The PDK used here is IHP SG13G2 with a modified .lib file: the timing, capacitance and power values were changed, while the .lef, .gds and wire RC files are unchanged. All results below are for the modified .lib, and differ from what the original PDK gives.

===== src/rtl/exec_alu_cluster_pkg.sv =====
// Shared types and constants for the ALU execute cluster: opcode encoding,
// result record, multiplier latency, result FIFO depth and the ALU evaluator.
package exec_alu_cluster_pkg;

  localparam int ISSUE_WIDTH     = 2;
  localparam int PREGS           = 64;
  localparam int PHYS_TAG_W      = $clog2(PREGS);
  localparam int ROB_W           = 5;
  localparam int MUL_LAT         = 3;
  localparam int EXEC_FIFO_DEPTH = 4;

  typedef enum logic [3:0] {
    ALU_ADD = 4'd0,
    ALU_SUB = 4'd1,
    ALU_MUL = 4'd2,
    ALU_AND = 4'd3,
    ALU_OR  = 4'd4,
    ALU_XOR = 4'd5
  } alu_op_t;

  typedef struct packed {
    logic [PHYS_TAG_W-1:0] tag;
    logic [ROB_W-1:0]      rob;
    logic [31:0]           value;
  } exec_result_t;

  // Unknown opcodes still produce a broadcast, carrying a zero value.
  function automatic logic [31:0] alu_result(input logic [3:0] op,
                                             input logic [31:0] a,
                                             input logic [31:0] b);
    logic [31:0] r;
    case (op)
      ALU_ADD: r = a + b;
      ALU_SUB: r = a - b;
      ALU_MUL: r = a * b;
      ALU_AND: r = a & b;
      ALU_OR:  r = a | b;
      ALU_XOR: r = a ^ b;
      default: r = 32'd0;
    endcase
    return r;
  endfunction

endpackage


===== src/rtl/exec_result_fifo.sv =====
// Per-lane result FIFO: two ordered pushes (A older than B) and one pop per
// cycle; the count separates full from empty since pointers wrap.
module exec_result_fifo
  import exec_alu_cluster_pkg::*;
#(
  parameter int DEPTH = EXEC_FIFO_DEPTH,
  parameter int CNT_W = $clog2(DEPTH + 1)
) (
  input  logic             clk_i,
  input  logic             reset_i,
  input  logic             flush_i,
  input  logic             push_a_i,
  input  exec_result_t     data_a_i,
  input  logic             push_b_i,
  input  exec_result_t     data_b_i,
  input  logic             pop_i,
  output exec_result_t     head_o,
  output logic             valid_o,
  output logic [CNT_W-1:0] count_o,
  output logic             drop_o
);

  localparam int PTR_W = $clog2(DEPTH);
  localparam logic [CNT_W-1:0] DEPTH_C = CNT_W'(DEPTH);

  exec_result_t     mem_q [DEPTH];
  logic [PTR_W-1:0] rd_ptr_q, rd_ptr_d, wr_ptr_q, wr_ptr_d, wr_ptr_b_s;
  logic [CNT_W-1:0] count_q, count_d, cnt_after_a_s;
  logic             acc_a_s, acc_b_s, do_pop_s;

  // Room is judged on the occupancy before this cycle's pop.
  always_comb begin
    acc_a_s       = push_a_i && (count_q < DEPTH_C);
    cnt_after_a_s = count_q + CNT_W'(acc_a_s);
    acc_b_s       = push_b_i && (cnt_after_a_s < DEPTH_C);
    do_pop_s      = pop_i && (count_q != '0);
    wr_ptr_b_s    = wr_ptr_q + PTR_W'(acc_a_s);
    wr_ptr_d      = wr_ptr_b_s + PTR_W'(acc_b_s);
    rd_ptr_d      = rd_ptr_q + PTR_W'(do_pop_s);
    count_d       = cnt_after_a_s + CNT_W'(acc_b_s) - CNT_W'(do_pop_s);
    drop_o        = (push_a_i && !acc_a_s) || (push_b_i && !acc_b_s);
  end

  always_ff @(posedge clk_i) begin
    if (reset_i || flush_i) begin
      rd_ptr_q <= '0;
      wr_ptr_q <= '0;
      count_q  <= '0;
    end else begin
      rd_ptr_q <= rd_ptr_d;
      wr_ptr_q <= wr_ptr_d;
      count_q  <= count_d;
    end
  end

  always_ff @(posedge clk_i) begin
    if (acc_a_s) mem_q[wr_ptr_q] <= data_a_i;
    if (acc_b_s) mem_q[wr_ptr_b_s] <= data_b_i;
  end

  assign head_o  = mem_q[rd_ptr_q];
  assign valid_o = (count_q != '0);
  assign count_o = count_q;

endmodule


===== src/rtl/exec_alu_cluster.sv =====
// ALU execute cluster: per-lane single-cycle ALU, MUL pipe and result FIFO
// feeding the CDB. Define EXEC_PERF_CNT_EN to add per-lane perf counters.
module exec_alu_cluster
  import exec_alu_cluster_pkg::*;
#(
  parameter int ISSUE_W    = ISSUE_WIDTH,
  parameter int TAG_W      = PHYS_TAG_W,
  parameter int MUL_LAT    = exec_alu_cluster_pkg::MUL_LAT,
  parameter int FIFO_DEPTH = EXEC_FIFO_DEPTH
) (
  input  logic                          clk,
  input  logic                          reset,
  input  logic [ISSUE_W-1:0]            issue_valid,
  input  logic [ISSUE_W-1:0][3:0]       issue_opcode,
  input  logic [ISSUE_W-1:0][31:0]      issue_src1_val,
  input  logic [ISSUE_W-1:0][31:0]      issue_src2_val,
  input  logic [ISSUE_W-1:0][TAG_W-1:0] issue_dst_phys,
  input  logic [ISSUE_W-1:0][4:0]       issue_dst_rob,
  input  logic                          flush,
  output logic [ISSUE_W-1:0]            lane_stall,
  output logic [ISSUE_W-1:0]            cdb_valid,
  output logic [ISSUE_W-1:0][TAG_W-1:0] cdb_tag,
  output logic [ISSUE_W-1:0][31:0]      cdb_value,
  output logic [ISSUE_W-1:0][4:0]       cdb_rob,
  output logic                          overflow_err
`ifdef EXEC_PERF_CNT_EN
  ,
  output logic [ISSUE_W-1:0][31:0]      perf_ops,
  output logic [ISSUE_W-1:0][31:0]      perf_coll
`endif
);

  localparam int CNT_W = $clog2(FIFO_DEPTH + 1);

  logic               kill_s;
  logic [ISSUE_W-1:0] drop_vec_s;
  logic               overflow_q;

  assign kill_s = reset || flush;

  for (genvar l = 0; l < ISSUE_W; l++) begin : g_lane
    logic               issue_ok_s, issue_mul_s, issue_alu_s, push_mul_s;
    exec_result_t       res_s, head_s;
    logic [MUL_LAT-2:0] mul_vld_q;
    exec_result_t       mul_res_q [MUL_LAT-1];
    logic [CNT_W-1:0]   count_s;
    logic               head_vld_s, drop_s;
    int                 slack_s;

    // Decode the issue slot; nothing is accepted in a reset or flush cycle.
    always_comb begin
      issue_ok_s  = issue_valid[l] && !kill_s;
      issue_mul_s = issue_ok_s && (issue_opcode[l] == ALU_MUL);
      issue_alu_s = issue_ok_s && (issue_opcode[l] != ALU_MUL);
      res_s.tag   = issue_dst_phys[l];
      res_s.rob   = issue_dst_rob[l];
      res_s.value = alu_result(issue_opcode[l], issue_src1_val[l], issue_src2_val[l]);
      push_mul_s  = mul_vld_q[MUL_LAT-2] && !kill_s;
      slack_s     = FIFO_DEPTH - int'(count_s) - $countones(mul_vld_q);
    end

    // The product is formed at issue and carried down the pipe.
    always_ff @(posedge clk) begin
      mul_res_q[0] <= res_s;
      for (int s = 1; s < MUL_LAT - 1; s++) mul_res_q[s] <= mul_res_q[s-1];
      if (kill_s) begin
        mul_vld_q <= '0;
      end else begin
        mul_vld_q[0] <= issue_mul_s;
        for (int s = 1; s < MUL_LAT - 1; s++) mul_vld_q[s] <= mul_vld_q[s-1];
      end
    end

    exec_result_fifo #(.DEPTH(FIFO_DEPTH), .CNT_W(CNT_W)) u_fifo (
      .clk_i    (clk),
      .reset_i  (reset),
      .flush_i  (flush),
      .push_a_i (push_mul_s),
      .data_a_i (mul_res_q[MUL_LAT-2]),
      .push_b_i (issue_alu_s),
      .data_b_i (res_s),
      .pop_i    (head_vld_s),
      .head_o   (head_s),
      .valid_o  (head_vld_s),
      .count_o  (count_s),
      .drop_o   (drop_s)
    );

    assign cdb_valid[l]  = head_vld_s;
    assign cdb_tag[l]    = head_s.tag;
    assign cdb_value[l]  = head_s.value;
    assign cdb_rob[l]    = head_s.rob;
    assign lane_stall[l] = (slack_s < 2);
    assign drop_vec_s[l] = drop_s;

`ifdef EXEC_PERF_CNT_EN
    logic [31:0] ops_q, coll_q;

    // Saturating per-lane activity counters, untouched by flush.
    always_ff @(posedge clk) begin
      if (reset) begin
        ops_q  <= 32'd0;
        coll_q <= 32'd0;
      end else begin
        if (issue_ok_s && (ops_q != 32'hFFFF_FFFF)) ops_q <= ops_q + 32'd1;
        if (push_mul_s && issue_alu_s && (coll_q != 32'hFFFF_FFFF)) coll_q <= coll_q + 32'd1;
      end
    end

    assign perf_ops[l]  = ops_q;
    assign perf_coll[l] = coll_q;
`endif
  end

  // Sticky drop flag; only reset clears it.
  always_ff @(posedge clk) begin
    if (reset) begin
      overflow_q <= 1'b0;
    end else if (|drop_vec_s) begin
      overflow_q <= 1'b1;
    end
  end

  assign overflow_err = overflow_q;

endmodule


===== config.mk =====
export PLATFORM = ihp-sg13g2
export DESIGN_NAME = exec_alu_cluster
export DESIGN_NICKNAME = d
export VERILOG_FILES = /design/src/rtl/exec_alu_cluster_pkg.sv /design/src/rtl/exec_result_fifo.sv /design/src/rtl/exec_alu_cluster.sv
export SDC_FILE = /design/constraint.sdc
export NUM_CORES = 2
export LEC_CHECK = 0
export BUFFER_PORTS_ARGS = -buffer_cell sg13g2_buf_2
export CORE_ASPECT_RATIO = 0.5
export CORE_MARGIN = 20
export CORE_UTILIZATION = 40
export CTS_BUF_LIST = sg13g2_buf_4 sg13g2_buf_8
export DETAILED_ROUTE_END_ITERATION = 8
export LIB_FILES = /design/modified/sg13g2_stdcell_typ_1p20V_25C.lib
export PLACE_DENSITY = 0.59
export SYNTH_ARGS = -nofsm -noshare
export SYNTH_HDL_FRONTEND = slang
export SYNTH_SLANG_ARGS = --single-unit

===== constraint.sdc =====
create_clock -name clk -period 5.1 [get_ports clk]
set_clock_uncertainty 0.2 [all_clocks]
set_input_delay 0.255 -clock clk [delete_from_list [all_inputs] [get_ports clk]]
set_output_delay 0.255 -clock clk [all_outputs]
set_load 0.05 [all_outputs]

===== ihp-sg13g2_excerpts/config.mk =====
# Some lines of ihp-sg13g2/config.mk
# The design's config.mk overrides what is set with ?=.
export DONT_USE_CELLS += \
sg13g2_lgcp_1 \
sg13g2_sighold \
sg13g2_slgcp_1 \
sg13g2_dfrbp_2
export MIN_ROUTING_LAYER    ?= Metal2
export MAX_ROUTING_LAYER    ?= Metal5

===== ihp-sg13g2_excerpts/tech.lef =====
# Some lines of ihp-sg13g2/lef/sg13g2_tech.lef
LAYER Metal1
  TYPE ROUTING ;
  DIRECTION HORIZONTAL ;
  PITCH 0.42 ;
  WIDTH 0.16 ;
END Metal1
LAYER Metal2
  TYPE ROUTING ;
  DIRECTION VERTICAL ;
  PITCH 0.48 ;
  WIDTH 0.20 ;
END Metal2
LAYER Metal3
  TYPE ROUTING ;
  DIRECTION HORIZONTAL ;
  PITCH 0.42 ;
  WIDTH 0.20 ;
END Metal3
LAYER Metal4
  TYPE ROUTING ;
  DIRECTION VERTICAL ;
  PITCH 0.48 ;
  WIDTH 0.20 ;
END Metal4
LAYER Metal5
  TYPE ROUTING ;
  DIRECTION HORIZONTAL ;
  PITCH 0.42 ;
  WIDTH 0.20 ;
END Metal5
# Some lines of ihp-sg13g2/lef/sg13g2_stdcell.lef
SITE CoreSite
  CLASS CORE ;
  SIZE 0.48 BY 3.78 ;
END CoreSite

===== ihp-sg13g2_excerpts/setRC.tcl =====
# Some lines of ihp-sg13g2/setRC.tcl
# kohm/um and pF/um, for estimates until the routed wires are extracted.
set_layer_rc -layer Metal2 -resistance 2.53519E-03 -capacitance 1.69121E-04
set_layer_rc -layer Metal3 -resistance 1.54329E-03 -capacitance 1.82832E-04
set_layer_rc -layer Metal4 -resistance 6.31424E-04 -capacitance 1.66454E-04
set_layer_rc -layer Metal5 -resistance 6.84051E-04 -capacitance 8.57431E-05
set_wire_rc -signal -resistance 2.07259E-03 -capacitance 1.73072E-04
set_wire_rc -clock -resistance 2.48603E-03 -capacitance 1.44812E-04

===== ihp-sg13g2_excerpts/modified/cells.lib =====
/* modified .lib (not the original values) */
/* Excerpt of the modified library that the flow read. Cells: for some kinds of gate, the type with
   the most instances after synthesis. It also covers part of the worst setup path after synthesis.
   Some of that path's arcs have their delay table, with only the index points near the path's slews
   and loads. Of an arc's conditions, only those that set its delay on the path are kept. Further
   tables are examples, with their first few index points only. Everything else is left out. */
/* /design/modified/sg13g2_stdcell_typ_1p20V_25C.lib (modified) */
library (sg13g2_stdcell_typ_1p20V_25C) {
  delay_model : table_lookup;
  capacitive_load_unit (1,pf);
  leakage_power_unit : "1pW";
  time_unit : "1ns";
  voltage_unit : "1V";
  nom_voltage : 1.2;
  power_lut_template (POWER_7x7ds1) {
    variable_1 : input_transition_time;
    variable_2 : total_output_net_capacitance;
  }
  lu_table_template (TIMING_DELAY_7x7ds1) {
    variable_1 : input_net_transition;
    variable_2 : total_output_net_capacitance;
  }
  power_lut_template (passive_POWER_7x1ds1) {
    variable_1 : input_transition_time;
  }
  cell (sg13g2_a21o_1) {
    area : 12.7008;
    pin (X) {
      direction : "output";
      function : "((A1*A2)+B1)";
      timing () {
        related_pin : "A2";
        timing_sense : positive_unate;
        timing_type : combinational;
        when : "!B1";
        cell_rise (TIMING_DELAY_7x7ds1) {
          index_1 ("0.0186, 0.0966");
          index_2 ("0.001, 0.0234");
          values ( \
            "0.0897724, 0.164595", \
            "0.124986, 0.200257" \
          );
        }
      }
    }
    pin (A1) {
      direction : "input";
      capacitance : 0.00228277;
      rise_capacitance : 0.00227638;
      fall_capacitance : 0.00228916;
    }
    pin (A2) {
      direction : "input";
      capacitance : 0.00235817;
      rise_capacitance : 0.00239517;
      fall_capacitance : 0.00232116;
    }
    pin (B1) {
      direction : "input";
      capacitance : 0.00221057;
      rise_capacitance : 0.00226461;
      fall_capacitance : 0.00215654;
    }
  }
  cell (sg13g2_a21oi_1) {
    area : 9.072;
    cell_leakage_power : 93.8711;
    pin (Y) {
      direction : "output";
      function : "!((A1*A2)+B1)";
    }
    pin (A1) {
      direction : "input";
      capacitance : 0.00253169;
      rise_capacitance : 0.00250817;
      fall_capacitance : 0.00255521;
    }
    pin (A2) {
      direction : "input";
      capacitance : 0.00256157;
      rise_capacitance : 0.00260049;
      fall_capacitance : 0.00252265;
    }
    pin (B1) {
      direction : "input";
      capacitance : 0.00241776;
      rise_capacitance : 0.00247699;
      fall_capacitance : 0.00235854;
    }
  }
  cell (sg13g2_and2_1) {
    area : 9.072;
    cell_leakage_power : 129.353;
    pin (X) {
      direction : "output";
      function : "(A*B)";
      timing () {
        related_pin : "A";
        timing_sense : positive_unate;
        timing_type : combinational;
        cell_rise (TIMING_DELAY_7x7ds1) {
          index_1 ("0.0186, 0.0966, 0.174");
          index_2 ("0.001, 0.0234");
          values ( \
            "0.0769051, 0.156695", \
            "0.114245, 0.195164", \
            "0.138749, 0.220626" \
          );
        }
      }
    }
    pin (A) {
      direction : "input";
      capacitance : 0.0021866;
      rise_capacitance : 0.00218816;
      fall_capacitance : 0.00218504;
    }
    pin (B) {
      direction : "input";
      capacitance : 0.00218106;
      rise_capacitance : 0.00222697;
      fall_capacitance : 0.00213516;
    }
  }
  cell (sg13g2_buf_1) {
    area : 7.2576;
    cell_leakage_power : 137.896;
    pin (X) {
      direction : "output";
      function : "A";
    }
    pin (A) {
      direction : "input";
      capacitance : 0.00194652;
      rise_capacitance : 0.00197175;
      fall_capacitance : 0.00192128;
    }
  }
  cell (sg13g2_buf_8) {
    area : 23.5872;
    pin (X) {
      direction : "output";
      function : "A";
      timing () {
        related_pin : "A";
        timing_sense : positive_unate;
        timing_type : combinational;
        cell_rise (TIMING_DELAY_7x7ds1) {
          index_1 ("0.0186, 0.0966, 0.174");
          index_2 ("0.001, 0.1872, 0.312");
          values ( \
            "0.0463724, 0.10683, 0.14324", \
            "0.0777532, 0.139187, 0.175473", \
            "0.0981691, 0.161232, 0.19744" \
          );
        }
      }
    }
    pin (A) {
      direction : "input";
      capacitance : 0.00736657;
      rise_capacitance : 0.00748961;
      fall_capacitance : 0.00724354;
    }
  }
  cell (sg13g2_dfrbpq_1) {
    area : 48.9888;
    cell_leakage_power : 398.202;
    pin (Q) {
      direction : "output";
      function : "IQ";
      timing () {
        related_pin : "CLK";
        timing_sense : non_unate;
        timing_type : rising_edge;
        cell_rise (TIMING_DELAY_7x7ds1) {
          index_1 ("0.0186, 0.0966");
          index_2 ("0.001, 0.0234, 0.039");
          values ( \
            "0.117234, 0.166167, 0.198654", \
            "0.145412, 0.194776, 0.227351" \
          );
        }
      }
    }
    pin (CLK) {
      direction : "input";
      capacitance : 0.00210496;
      rise_capacitance : 0.00225671;
      fall_capacitance : 0.00192791;
      internal_power () {
        rise_power (passive_POWER_7x1ds1) {
          index_1 ("0.0186, 0.0966, 0.174");
          values ( \
            "0.013919, 0.0134322, 0.0134655" \
          );
        }
      }
    }
    pin (D) {
      direction : "input";
      capacitance : 0.00107891;
      rise_capacitance : 0.00107124;
      fall_capacitance : 0.00108659;
    }
    pin (RESET_B) {
      direction : "input";
      capacitance : 0.00386586;
      rise_capacitance : 0.00387341;
      fall_capacitance : 0.00385957;
    }
    ff (IQ,IQN) {
      clear : "RESET_B'";
      clocked_on : "CLK";
      next_state : "D";
    }
  }
  cell (sg13g2_inv_1) {
    area : 5.4432;
    cell_leakage_power : 57.9629;
    pin (Y) {
      direction : "output";
      function : "!(A)";
      timing () {
        related_pin : "A";
        timing_sense : negative_unate;
        timing_type : combinational;
        cell_rise (TIMING_DELAY_7x7ds1) {
          index_1 ("0.0186, 0.0966, 0.174");
          index_2 ("0.001, 0.0234, 0.039");
          values ( \
            "0.020976, 0.0865948, 0.1307", \
            "0.0406301, 0.129927, 0.175789", \
            "0.0504485, 0.164251, 0.215462" \
          );
        }
      }
    }
    pin (A) {
      direction : "input";
      capacitance : 0.00212191;
      rise_capacitance : 0.00216021;
      fall_capacitance : 0.00208363;
    }
  }
  cell (sg13g2_mux4_1) {
    area : 38.1024;
    cell_leakage_power : 502.173;
    pin (X) {
      direction : "output";
      function : "(A0*(!S0*!S1))+(A1*(S0*!S1))+(A2*(!S0*S1))+(A3*(S0*S1))";
      timing () {
        related_pin : "A0";
        timing_sense : positive_unate;
        timing_type : combinational;
        cell_rise (TIMING_DELAY_7x7ds1) {
          index_1 ("0.0186, 0.0966, 0.174");
          index_2 ("0.001, 0.0234");
          values ( \
            "0.0838707, 0.132477", \
            "0.103972, 0.15266", \
            "0.120782, 0.170048" \
          );
        }
      }
    }
    pin (A0) {
      direction : "input";
      capacitance : 0.00211462;
      rise_capacitance : 0.00214767;
      fall_capacitance : 0.00208158;
    }
    pin (A1) {
      direction : "input";
      capacitance : 0.0020974;
      rise_capacitance : 0.00212842;
      fall_capacitance : 0.00206639;
    }
    pin (A2) {
      direction : "input";
      capacitance : 0.0021136;
      rise_capacitance : 0.00214533;
      fall_capacitance : 0.00208187;
    }
    pin (A3) {
      direction : "input";
      capacitance : 0.00216054;
      rise_capacitance : 0.00219138;
      fall_capacitance : 0.00212969;
    }
    pin (S0) {
      direction : "input";
      capacitance : 0.00626907;
      rise_capacitance : 0.0074713;
      fall_capacitance : 0.00506684;
    }
    pin (S1) {
      direction : "input";
      capacitance : 0.00381372;
      rise_capacitance : 0.00385571;
      fall_capacitance : 0.00377173;
    }
  }
  cell (sg13g2_nand2_1) {
    area : 7.2576;
    cell_leakage_power : 78.8082;
    pin (Y) {
      direction : "output";
      function : "!(A*B)";
      internal_power () {
        related_pin : "B";
        rise_power (POWER_7x7ds1) {
          index_1 ("0.0186, 0.0966");
          index_2 ("0.001, 0.0234");
          values ( \
            "0.0030115, 0.00323927", \
            "0.00277598, 0.00302911" \
          );
        }
      }
    }
    pin (A) {
      direction : "input";
      capacitance : 0.00204901;
      rise_capacitance : 0.00207862;
      fall_capacitance : 0.0020194;
    }
    pin (B) {
      direction : "input";
      capacitance : 0.00211447;
      rise_capacitance : 0.00219818;
      fall_capacitance : 0.00203074;
    }
  }
  cell (sg13g2_nand3_1) {
    area : 9.072;
    pin (Y) {
      direction : "output";
      function : "!(A*B*C)";
      timing () {
        related_pin : "C";
        timing_sense : negative_unate;
        timing_type : combinational;
        cell_fall (TIMING_DELAY_7x7ds1) {
          index_1 ("0.0186, 0.0966");
          index_2 ("0.001, 0.0234, 0.039");
          values ( \
            "0.0462924, 0.155936, 0.231209", \
            "0.0671432, 0.181248, 0.256925" \
          );
        }
      }
    }
    pin (A) {
      direction : "input";
      capacitance : 0.00204464;
      rise_capacitance : 0.00207018;
      fall_capacitance : 0.0020191;
    }
    pin (B) {
      direction : "input";
      capacitance : 0.00213674;
      rise_capacitance : 0.00221159;
      fall_capacitance : 0.00206189;
    }
    pin (C) {
      direction : "input";
      capacitance : 0.00211521;
      rise_capacitance : 0.00220118;
      fall_capacitance : 0.00202924;
    }
  }
  cell (sg13g2_nor2_1) {
    area : 7.2576;
    cell_leakage_power : 106.142;
    pin (Y) {
      direction : "output";
      function : "!(A+B)";
      timing () {
        related_pin : "A";
        timing_sense : negative_unate;
        timing_type : combinational;
        cell_rise (TIMING_DELAY_7x7ds1) {
          index_1 ("0.0186, 0.0966, 0.174");
          index_2 ("0.001, 0.0234");
          values ( \
            "0.0247493, 0.102021", \
            "0.0387103, 0.120384", \
            "0.0462961, 0.136406" \
          );
        }
      }
    }
    pin (A) {
      direction : "input";
      capacitance : 0.00279743;
      rise_capacitance : 0.00277121;
      fall_capacitance : 0.00282365;
    }
    pin (B) {
      direction : "input";
      capacitance : 0.00268554;
      rise_capacitance : 0.00275335;
      fall_capacitance : 0.00261771;
    }
  }
  cell (sg13g2_o21ai_1) {
    area : 9.072;
    cell_leakage_power : 122.841;
    pin (Y) {
      direction : "output";
      function : "!((A1+A2)*B1)";
      timing () {
        related_pin : "A1";
        timing_sense : negative_unate;
        timing_type : combinational;
        cell_rise (TIMING_DELAY_7x7ds1) {
          index_1 ("0.0186, 0.0966");
          index_2 ("0.001, 0.0234");
          values ( \
            "0.0501311, 0.16772", \
            "0.0715112, 0.192024" \
          );
        }
        cell_fall (TIMING_DELAY_7x7ds1) {
          index_1 ("0.0186, 0.0966");
          index_2 ("0.001, 0.0234, 0.039");
          values ( \
            "0.034757, 0.106038, 0.154572", \
            "0.0549092, 0.132416, 0.181301" \
          );
        }
      }
    }
    pin (A1) {
      direction : "input";
      capacitance : 0.00252866;
      rise_capacitance : 0.00259813;
      fall_capacitance : 0.00245919;
    }
    pin (A2) {
      direction : "input";
      capacitance : 0.00250545;
      rise_capacitance : 0.00264566;
      fall_capacitance : 0.00236525;
    }
    pin (B1) {
      direction : "input";
      capacitance : 0.00240722;
      rise_capacitance : 0.00247472;
      fall_capacitance : 0.00233973;
    }
  }
  cell (sg13g2_or2_1) {
    area : 9.072;
    cell_leakage_power : 98.8097;
    pin (X) {
      direction : "output";
      function : "(A+B)";
      timing () {
        related_pin : "A";
        timing_sense : positive_unate;
        timing_type : combinational;
        cell_rise (TIMING_DELAY_7x7ds1) {
          index_1 ("0.0186, 0.0966, 0.174");
          index_2 ("0.001, 0.0234, 0.039");
          values ( \
            "0.0586214, 0.127235, 0.172405", \
            "0.0972716, 0.166429, 0.211655", \
            "0.122197, 0.192259, 0.237441" \
          );
        }
      }
    }
    pin (A) {
      direction : "input";
      capacitance : 0.00246875;
      rise_capacitance : 0.0024593;
      fall_capacitance : 0.00247819;
    }
    pin (B) {
      direction : "input";
      capacitance : 0.00229712;
      rise_capacitance : 0.00234896;
      fall_capacitance : 0.00224527;
    }
  }
  cell (sg13g2_tiehi) {
    area : 7.2576;
    cell_leakage_power : 84.1958;
    pin (L_HI) {
      direction : "output";
      function : "1";
    }
  }
  cell (sg13g2_xnor2_1) {
    area : 14.5152;
    cell_leakage_power : 161.657;
    pin (Y) {
      direction : "output";
      function : "!(A^B)";
      timing () {
        related_pin : "B";
        timing_sense : positive_unate;
        timing_type : combinational;
        when : "A";
        cell_rise (TIMING_DELAY_7x7ds1) {
          index_1 ("0.0186, 0.0966, 0.174");
          index_2 ("0.001, 0.0234, 0.039");
          values ( \
            "0.0660297, 0.130849, 0.172373", \
            "0.0973211, 0.163602, 0.205512", \
            "0.118029, 0.185177, 0.227287" \
          );
        }
      }
      timing () {
        related_pin : "B";
        timing_sense : non_unate;
        timing_type : combinational;
        cell_rise (TIMING_DELAY_7x7ds1) {
          index_1 ("0.0186, 0.0966, 0.174");
          index_2 ("0.001, 0.0234");
          values ( \
            "0.0457258, 0.174804", \
            "0.0731759, 0.209736", \
            "0.0903915, 0.242982" \
          );
        }
      }
      internal_power () {
        related_pin : "B";
        rise_power (POWER_7x7ds1) {
          index_1 ("0.0186, 0.0966");
          index_2 ("0.001, 0.0234");
          values ( \
            "0.00882967, 0.00879298", \
            "0.00845539, 0.00863038" \
          );
        }
      }
    }
    pin (A) {
      direction : "input";
      capacitance : 0.00455365;
      rise_capacitance : 0.00458053;
      fall_capacitance : 0.00452677;
    }
    pin (B) {
      direction : "input";
      capacitance : 0.00412153;
      rise_capacitance : 0.00413878;
      fall_capacitance : 0.00410428;
    }
  }
}

(results with the modified .lib)
## Yosys cells after proc, flatten, opt, wreduce, memory -nomap -nowiden

Memories as Yosys holds them, arrays and structs flattened. A register that Yosys moved wholly into a read port is not among the register bits.
Cells that the tools add are included.

| operators by class | value |
|---|---|
| multipliers | 2 |
| equal/unequal tests | 12 |
| multiplexer cells | 12 |
| $lt $le $gt $ge | 6 |
| reduce and logical (&&, ||, !) cells | 29 |
| bitwise operators | 6 |
| add/subtract/negate cells | 22 |

Operators by type and width:

| kind | count |
|---|---|
| case mux 32 bit (6 select lines) | 2 |
| adder 32 bit | 2 |
| bitwise AND 32 bit | 2 |
| multiplier 32 x 32 -> 32 bit | 2 |
| bitwise OR 32 bit | 2 |
| subtractor 32 bit | 2 |
| XOR 32 bit | 2 |
| == test 4 x 2 -> 1 bit, second input constant | 4 |
| == test 4 x 3 -> 1 bit, second input constant | 4 |
| logical AND 1 bit | 16 |
| adder 2 x 1 -> 2 bit | 6 |
| adder 3 x 1 -> 3 bit | 4 |
| less-than comparator 3 bit, second input constant | 4 |
| less-than comparator 5 x 3 -> 1 bit, second input constant | 2 |
| subtractor 4 x 3 -> 5 bit | 2 |
| == test 4 x 1 -> 1 bit, second input constant | 2 |
| zero test 4 bit | 2 |
| 2-to-1 mux 1 bit | 8 |
| inequality test 4 x 2 -> 1 bit, second input constant | 2 |
| subtractor 3 x 3 -> 4 bit, first input constant | 2 |
| nonzero test 3 bit | 2 |
| subtractor 3 x 1 -> 3 bit | 2 |
| zero test 1 bit | 5 |
| adder 1 x 1 -> 2 bit | 2 |
| other kinds (3) | 6 |

| storage, ports and cells | value |
|---|---|
| bits of input ports | 163 |
| output and inout port bits | 91 |
| logic and storage cells | 102 |
| RAM bits | 516 |
| memories | 4 |
| register bits after elaboration | 19 |

Memories:

| memory | depth | bits a word | rd ports | clocked after Yosys merged registers in | write ports | RTL line | source |
|---|---|---|---|---|---|---|---|
| g_lane[0].u_fifo.mem_q | 4 | 43 | 1 | 1 | 2 | exec_result_fifo.sv:26 | `exec_result_t mem_q [DEPTH];` |
| g_lane[1].u_fifo.mem_q | 4 | 43 | 1 | 1 | 2 | exec_result_fifo.sv:26 |  |
| g_lane[0].mul_res_q | 2 | 43 | 2 | 0 | 2 | exec_alu_cluster.sv:45 | `exec_result_t mul_res_q [MUL_LAT-1];` |
| g_lane[1].mul_res_q | 2 | 43 | 2 | 0 | 2 | exec_alu_cluster.sv:45 |  |

## Depth between registers and ports, before layout

| depth | value |
|---|---|
| depth after elaboration | 11 |
| gate-level depth with buffers | 44 |
| mapped depth without buffers | 28 |

## By module

Synthesis repeated with hierarchy kept, for this count alone.

| second synthesis, totals | value |
|---|---|
| cells, all modules | 11069 |
| area total of the unflattened synthesis | 133865.2 µm² |

By module, submodules not included:

| module | cells an instance | seq. area each (µm²) | times used | area each (µm²) |
|---|---|---|---|---|
| exec_alu_cluster | 9153 | 8671.0 | 1 | 98980.2 |
| exec_result_fifo | 958 | 8769.0 | 2 | 17442.5 |

## Worst setup path after synthesis

Ideal clock, no wire load.

| path | value |
|---|---|
| path kind | input port to flip-flop |
| start point | input port issue_src1_val[6] in the netlist's numbering |
| end point | memory g_lane[0].mul_res_q[0][28] in the netlist's numbering |
| arrival | 3.905 ns |
| stages on the path | 41 |
| path buffers | 13 |
| data required time | 4.812 ns |
| setup time | 0.088 ns |
| setup slack | 0.907 ns |
| path through | buf_4 > buf_8 > a22oi_1 > o21ai_1 > buf_2 > xnor2_1 > xnor2_1 > xnor2_1 > xnor2_1 > buf_2 > o21ai_1 > buf_1 > and3_2 > buf_1 > a21o_1 > buf_1 > a221oi_1 > xor2_1 > [5 not listed] > buf_2 > nor3_1 > or4_1 > a221oi_1 > buf_1 > o21ai_1 > a22oi_1 > buf_2 > a21oi_1 > o21ai_1 > buf_4 > nand3_1 > buf_2 > a21oi_1 > o21ai_1 > a221oi_1 > xor2_1 > a21o_1 |

RTL lines:

| what | RTL line | source |
|---|---|---|
| start, declared | exec_alu_cluster.sv:15 | `input logic [ISSUE_W-1:0][31:0] issue_src1_val,` |
| end, declared | exec_alu_cluster.sv:45 |  |

## Cells and area after synthesis, for the excerpt's cell types

Instances and area:

| cell type | count | area (µm²) |
|---|---|---|
| nand2_1 | 1952 | 14166.8 |
| xnor2_1 | 1586 | 23021.1 |
| buf_1 | 1334 | 9681.6 |
| o21ai_1 | 1163 | 10550.7 |
| nor2_1 | 726 | 5269.0 |
| a21oi_1 | 611 | 5543.0 |
| dfrbpq_1 | 535 | 26209.0 |
| inv_1 | 343 | 1867.0 |
| and2_1 | 325 | 2948.4 |
| or2_1 | 256 | 2322.4 |
| a21o_1 | 169 | 2146.4 |
| nand3_1 | 141 | 1279.2 |
| mux4_1 | 87 | 3314.9 |
| buf_8 | 48 | 1132.2 |
| tiehi | 1 | 7.3 |
| other types (21) | 2127 | 25207.0 |
| total | 11404 | 134666.2 |

## Cell delays on the worst setup path before layout

Ideal clock, no wire load.

| start of the path | value |
|---|---|
| path kind | input port to flip-flop |
| arrival at the input port | 0.2550 ns |

Arc by arc:

| cell type | arc | edge in and out | slew at the input (ns) | output load (pF) | arc delay (ns) |
|---|---|---|---|---|---|
| buf_4 | A to X | rise to rise | 0.0000 | 0.0168 | 0.0612 |
| buf_8 | A to X | rise to rise | 0.0278 | 0.0230 | 0.0572 |
| a22oi_1 | A1 to Y | rise to fall | 0.0211 | 0.0025 | 0.0548 |
| o21ai_1 | A1 to Y | fall to rise | 0.0448 | 0.0023 | 0.0641 |
| buf_2 | A to X | rise to rise | 0.0474 | 0.0100 | 0.0695 |
| xnor2_1 | A to Y | rise to rise | 0.0279 | 0.0041 | 0.0836 |
| xnor2_1 | B to Y | rise to rise | 0.0643 | 0.0099 | 0.1146 |
| xnor2_1 | A to Y | rise to rise | 0.1133 | 0.0041 | 0.1146 |
| xnor2_1 | B to Y | rise to rise | 0.0704 | 0.0023 | 0.0906 |
| buf_2 | A to X | rise to rise | 0.0562 | 0.0141 | 0.0783 |
| o21ai_1 | A1 to Y | rise to fall | 0.0346 | 0.0019 | 0.0419 |
| buf_1 | A to X | fall to fall | 0.0304 | 0.0070 | 0.0601 |
| [17 not listed] | - | - | - | - | - |
| a22oi_1 | A1 to Y | fall to rise | 0.0379 | 0.0023 | 0.0728 |
| buf_2 | A to X | rise to rise | 0.0641 | 0.0125 | 0.0794 |
| a21oi_1 | A1 to Y | rise to fall | 0.0323 | 0.0025 | 0.0540 |
| o21ai_1 | A1 to Y | fall to rise | 0.0401 | 0.0033 | 0.0683 |
| buf_4 | A to X | rise to rise | 0.0534 | 0.0118 | 0.0816 |
| nand3_1 | C to Y | rise to fall | 0.0256 | 0.0022 | 0.0541 |
| buf_2 | A to X | fall to fall | 0.0440 | 0.0096 | 0.0701 |
| a21oi_1 | A2 to Y | fall to rise | 0.0240 | 0.0026 | 0.0703 |
| o21ai_1 | A1 to Y | rise to fall | 0.0585 | 0.0023 | 0.0495 |
| a221oi_1 | C1 to Y | fall to rise | 0.0288 | 0.0042 | 0.0940 |
| xor2_1 | B to X | rise to rise | 0.1298 | 0.0024 | 0.1197 |
| a21o_1 | A2 to X | rise to rise | 0.0518 | 0.0011 | 0.1050 |

| at the end point | value |
|---|---|
| arrival | 3.9053 ns |
| data required time | 4.8123 ns |
| setup slack | 0.9070 ns |

(results with the modified .lib)
==> run_results.csv <==
group,metric,value,unit
run_status,status,"finished, violations left",
worst_setup_path,cp_common_cell,"a221oi_1",
run_status,violations,"max-fanout violations",
timing,fanout_violations,1,
finish,num-fill-cells,21400,
placed_design,gp_congestion,0.476,
worst_setup_path,cp_max_fo,8,
logic_synthesis,ys_dominant_reg_cell,"dfrbpq_1",
worst_setup_path,max_stage_delay,0.35,ns
detailed_routing,drc_errors,0,
clocking,cts_tree,"built",
finish,drive_gt1_share,3.31,%
global_routing,grt_pass1_vias,69600,
logic_synthesis,yosys-top-cells-count,"nand2_1 (1952), xnor2_1 (1586), buf_1 (1334), o21ai_1 (1163), nor2_1 (726)",
logic_synthesis,netlist.area_leader.share,19.5,%
timing,timing.fmax,211,MHz
floorplanning,core,332000,um^2
finish,antenna_cells,0,
floorplanning,nWellTaps,0,
timing,worst_pin_slew,0.550,ns
logic_synthesis,yosys.area.top_type,"dfrbpq_1",
timing,slew_headroom,78.1,%
global_routing,grt_pass1_wl,480,mm
finish,syn_to_final_growth,2.57,%
logic_synthesis,ys_types,36,
clocking,cts_root_buffer,"buf_8",
detailed_routing,drt_wl_total,319,mm
placed_design,port_buffers,253,
floorplanning,fp-row-count,107,
worst_setup_path,slowest_stage,"a221oi_1",
timing,period_minus_slack,4.73,ns
detailed_routing,via_per_inst,6.13,
detailed_routing,first_pass_iters,5,
logic_synthesis,ys_seq_area_share,19.5,%
finish,seqCellArea,26200,um^2
timing,fin_tns_setup,0,ns
timing,finalSetupViolCount,0,
timing,rsz0062_at_grt,"false",
clocking,cts.sinks,535,
detailed_routing,antenna_left,0,
logic_synthesis,syn-cell-area,135000,um^2
worst_setup_path,cp_data_required_time,5.09,ns
global_routing,track_usage,10.2,%
global_routing,antenna_found_initial,5,
clocking,clock_latency,0.30,ns
logic_synthesis,synth.most_common_cell,"nand2_1",
logic_synthesis,synth_cells,11400,
finish,multiInputGateArea,93800,um^2
global_routing,grt_max_degree,17,
placed_design,dp_hpwl,266,mm
clocking,clockBufferDepth,3,
floorplanning,die-area,388000,um^2
clocking,htreeDepth,4,
logic_synthesis,yosys-top-cells-area,"dfrbpq_1 (19%), xnor2_1 (17%), nand2_1 (11%)",
logic_synthesis,ys_warn_count,1,
logic_synthesis,synth.avg_cell_area,11.8,um^2
floorplanning,die_w,861,um
floorplanning,die_y,450,um
timing,slew_violations,0,
worst_hold_path,hold_path_class,"reg2reg",
floorplanning,io_pins,254,
clocking,clk_pin_slew,0.02,ns
global_routing,gr-total-overflow,0,
logic_synthesis,ys_seq_elements,535,
clocking,cts_resized,0,
worst_setup_path,path_class,"in2reg",
floorplanning,start_util,40.6,%
worst_setup_path,critPathLaunchType,"input port",
finish,fin_nets,11800,
detailed_routing,via_count,71500,
timing,finalCritPeriodShare,92.8,%
timing,hold_viol_final,0,
worst_setup_path,cp-end-kind,"register",
run,maxCapViolCount,0,
detailed_routing,dr.first_iter.drc_count,3723,
detailed_routing,wl_per_cell,27.3,um
worst_setup_path,worstPathArrival,4.73,ns
clocking,cts_buffers,85,
==> path summary, 6_finish.rpt <==
| kind | slack, ns | cells after the start | start | to |
|---|---|---|---|---|
| worst max-delay path | 0.37 | 30 | issue_src2_val[3] | g_lane[0].u_fifo.mem_q[3][31]$_DFFE_PP_ |
| worst min-delay path | 0.0005 | 2 | g_lane[0].u_fifo.mem_q[1][0]$_DFFE_PP_ | g_lane[0].u_fifo.mem_q[1][0]$_DFFE_PP_ |
| worst max register to register | 3.02 | 10 | g_lane[0].u_fifo.count_o[2]$_SDFF_PP0_ | g_lane[0].u_fifo.mem_q[1][10]$_DFFE_PP_ |
| worst min register to register | 0.0005 | 2 | g_lane[0].u_fifo.mem_q[1][0]$_DFFE_PP_ | g_lane[0].u_fifo.mem_q[1][0]$_DFFE_PP_ |
==> cell usage in the layout (no fill, tap or decap) <==
cell / instances
and4_1: 19
nor2b_1: 193
dlygate4sd3_1: 118
nand2b_1: 227
nand3b_1: 27
nand2_1: 1952
o21ai_1: 1163
nand4_1: 144
a21o_2: 1
nor2_1: 726
a21oi_2: 7
a221oi_1: 118
mux4_1: 87
and3_1: 52
or4_1: 11
or3_1: 29
xor2_1: 462
inv_4: 2
xnor2_1: 1586
buf_1: 783
buf_8: 97
a21oi_1: 611
tiehi: 535
buf_2: 269
mux2_1: 82
and3_2: 8
dfrbpq_1: 535
a21o_1: 169
a22oi_1: 395
nor3_1: 142
nor4_1: 32
and2_1: 325
or2_1: 256
nand3_1: 141
inv_1: 343
nand2_2: 2
==> per-layer routing <==
metal,vias to the layer above,track usage (%),wire (um)
Metal1,37300,-,-
Metal5,-,0,203
Metal2,32500,23.8,161000
Metal4,25,0.310,12300
Metal3,1646,17.2,145000
==> stage by stage <==
stage          hold slack, ns  worst slack, ns  std cells  utilization (%)  instance area [um^2]
3_5_place_dp          -0.0636            0.159      11400             40.4                134000
6_report             0.000508            0.368      11600             41.6                138000
2_1_floorplan         -0.0641            0.907      11900                -                139000
4_1_cts               0.00228            0.528      11600             41.6                138000
5_1_grt                0.0106           0.0390      11600             41.6                138000
3_3_place_gp          -0.0640            0.179      11400             40.4                134000
==> cell type report <==
| class | instances | area share, % |
|---|---|---|
| flip-flops and latches | 535 | 19.0 |
| clock buffers | 97 | 1.66 |
| repair buffers | 1170 | 7.27 |
| tie cells | 535 | 2.81 |
| clock inverters | 2 | 0.0158 |
| multi-input cells | 8967 | 67.9 |
| inverters | 343 | 1.35 |
==> critical path, delay by kind of cell <==
kind	cells	cell delay, ns
compound gates	14	1.96
simple gates	10	1.83
buf+inv	4	0.38
xor+xnor	2	0.30
==> sequential cells by signal (all words and copies together), names as in the netlist <==
register and flops:
g_lane.mul_res_q 172, g_lane.mul_vld_q 4, g_lane.u_fifo.count_o 6, g_lane.u_fifo.mem_q 344, g_lane.u_fifo.rd_ptr_q 4, g_lane.u_fifo.wr_ptr_q 4, overflow_err 1
==> cells by family after synthesis <==
| kind of cell | share of synthesized area [%] |
|---|---|
| compound gates | 18.1 |
| xor+xnor | 22.1 |
| buf+inv | 10.9 |
| flops | 19.5 |
| mux | 3.57 |
| other cells | 0.00539 |
| simple gates | 25.9 |
==> timing repair <==
item                                   4_1_cts  5_1_grt
hold buffers                               118        0
setup buffers                                0        0
endpoints found under the hold margin      209        0
Power is not shown: default switching activity piles up to over one toggle a cycle in this logic, so the estimate is an artifact.
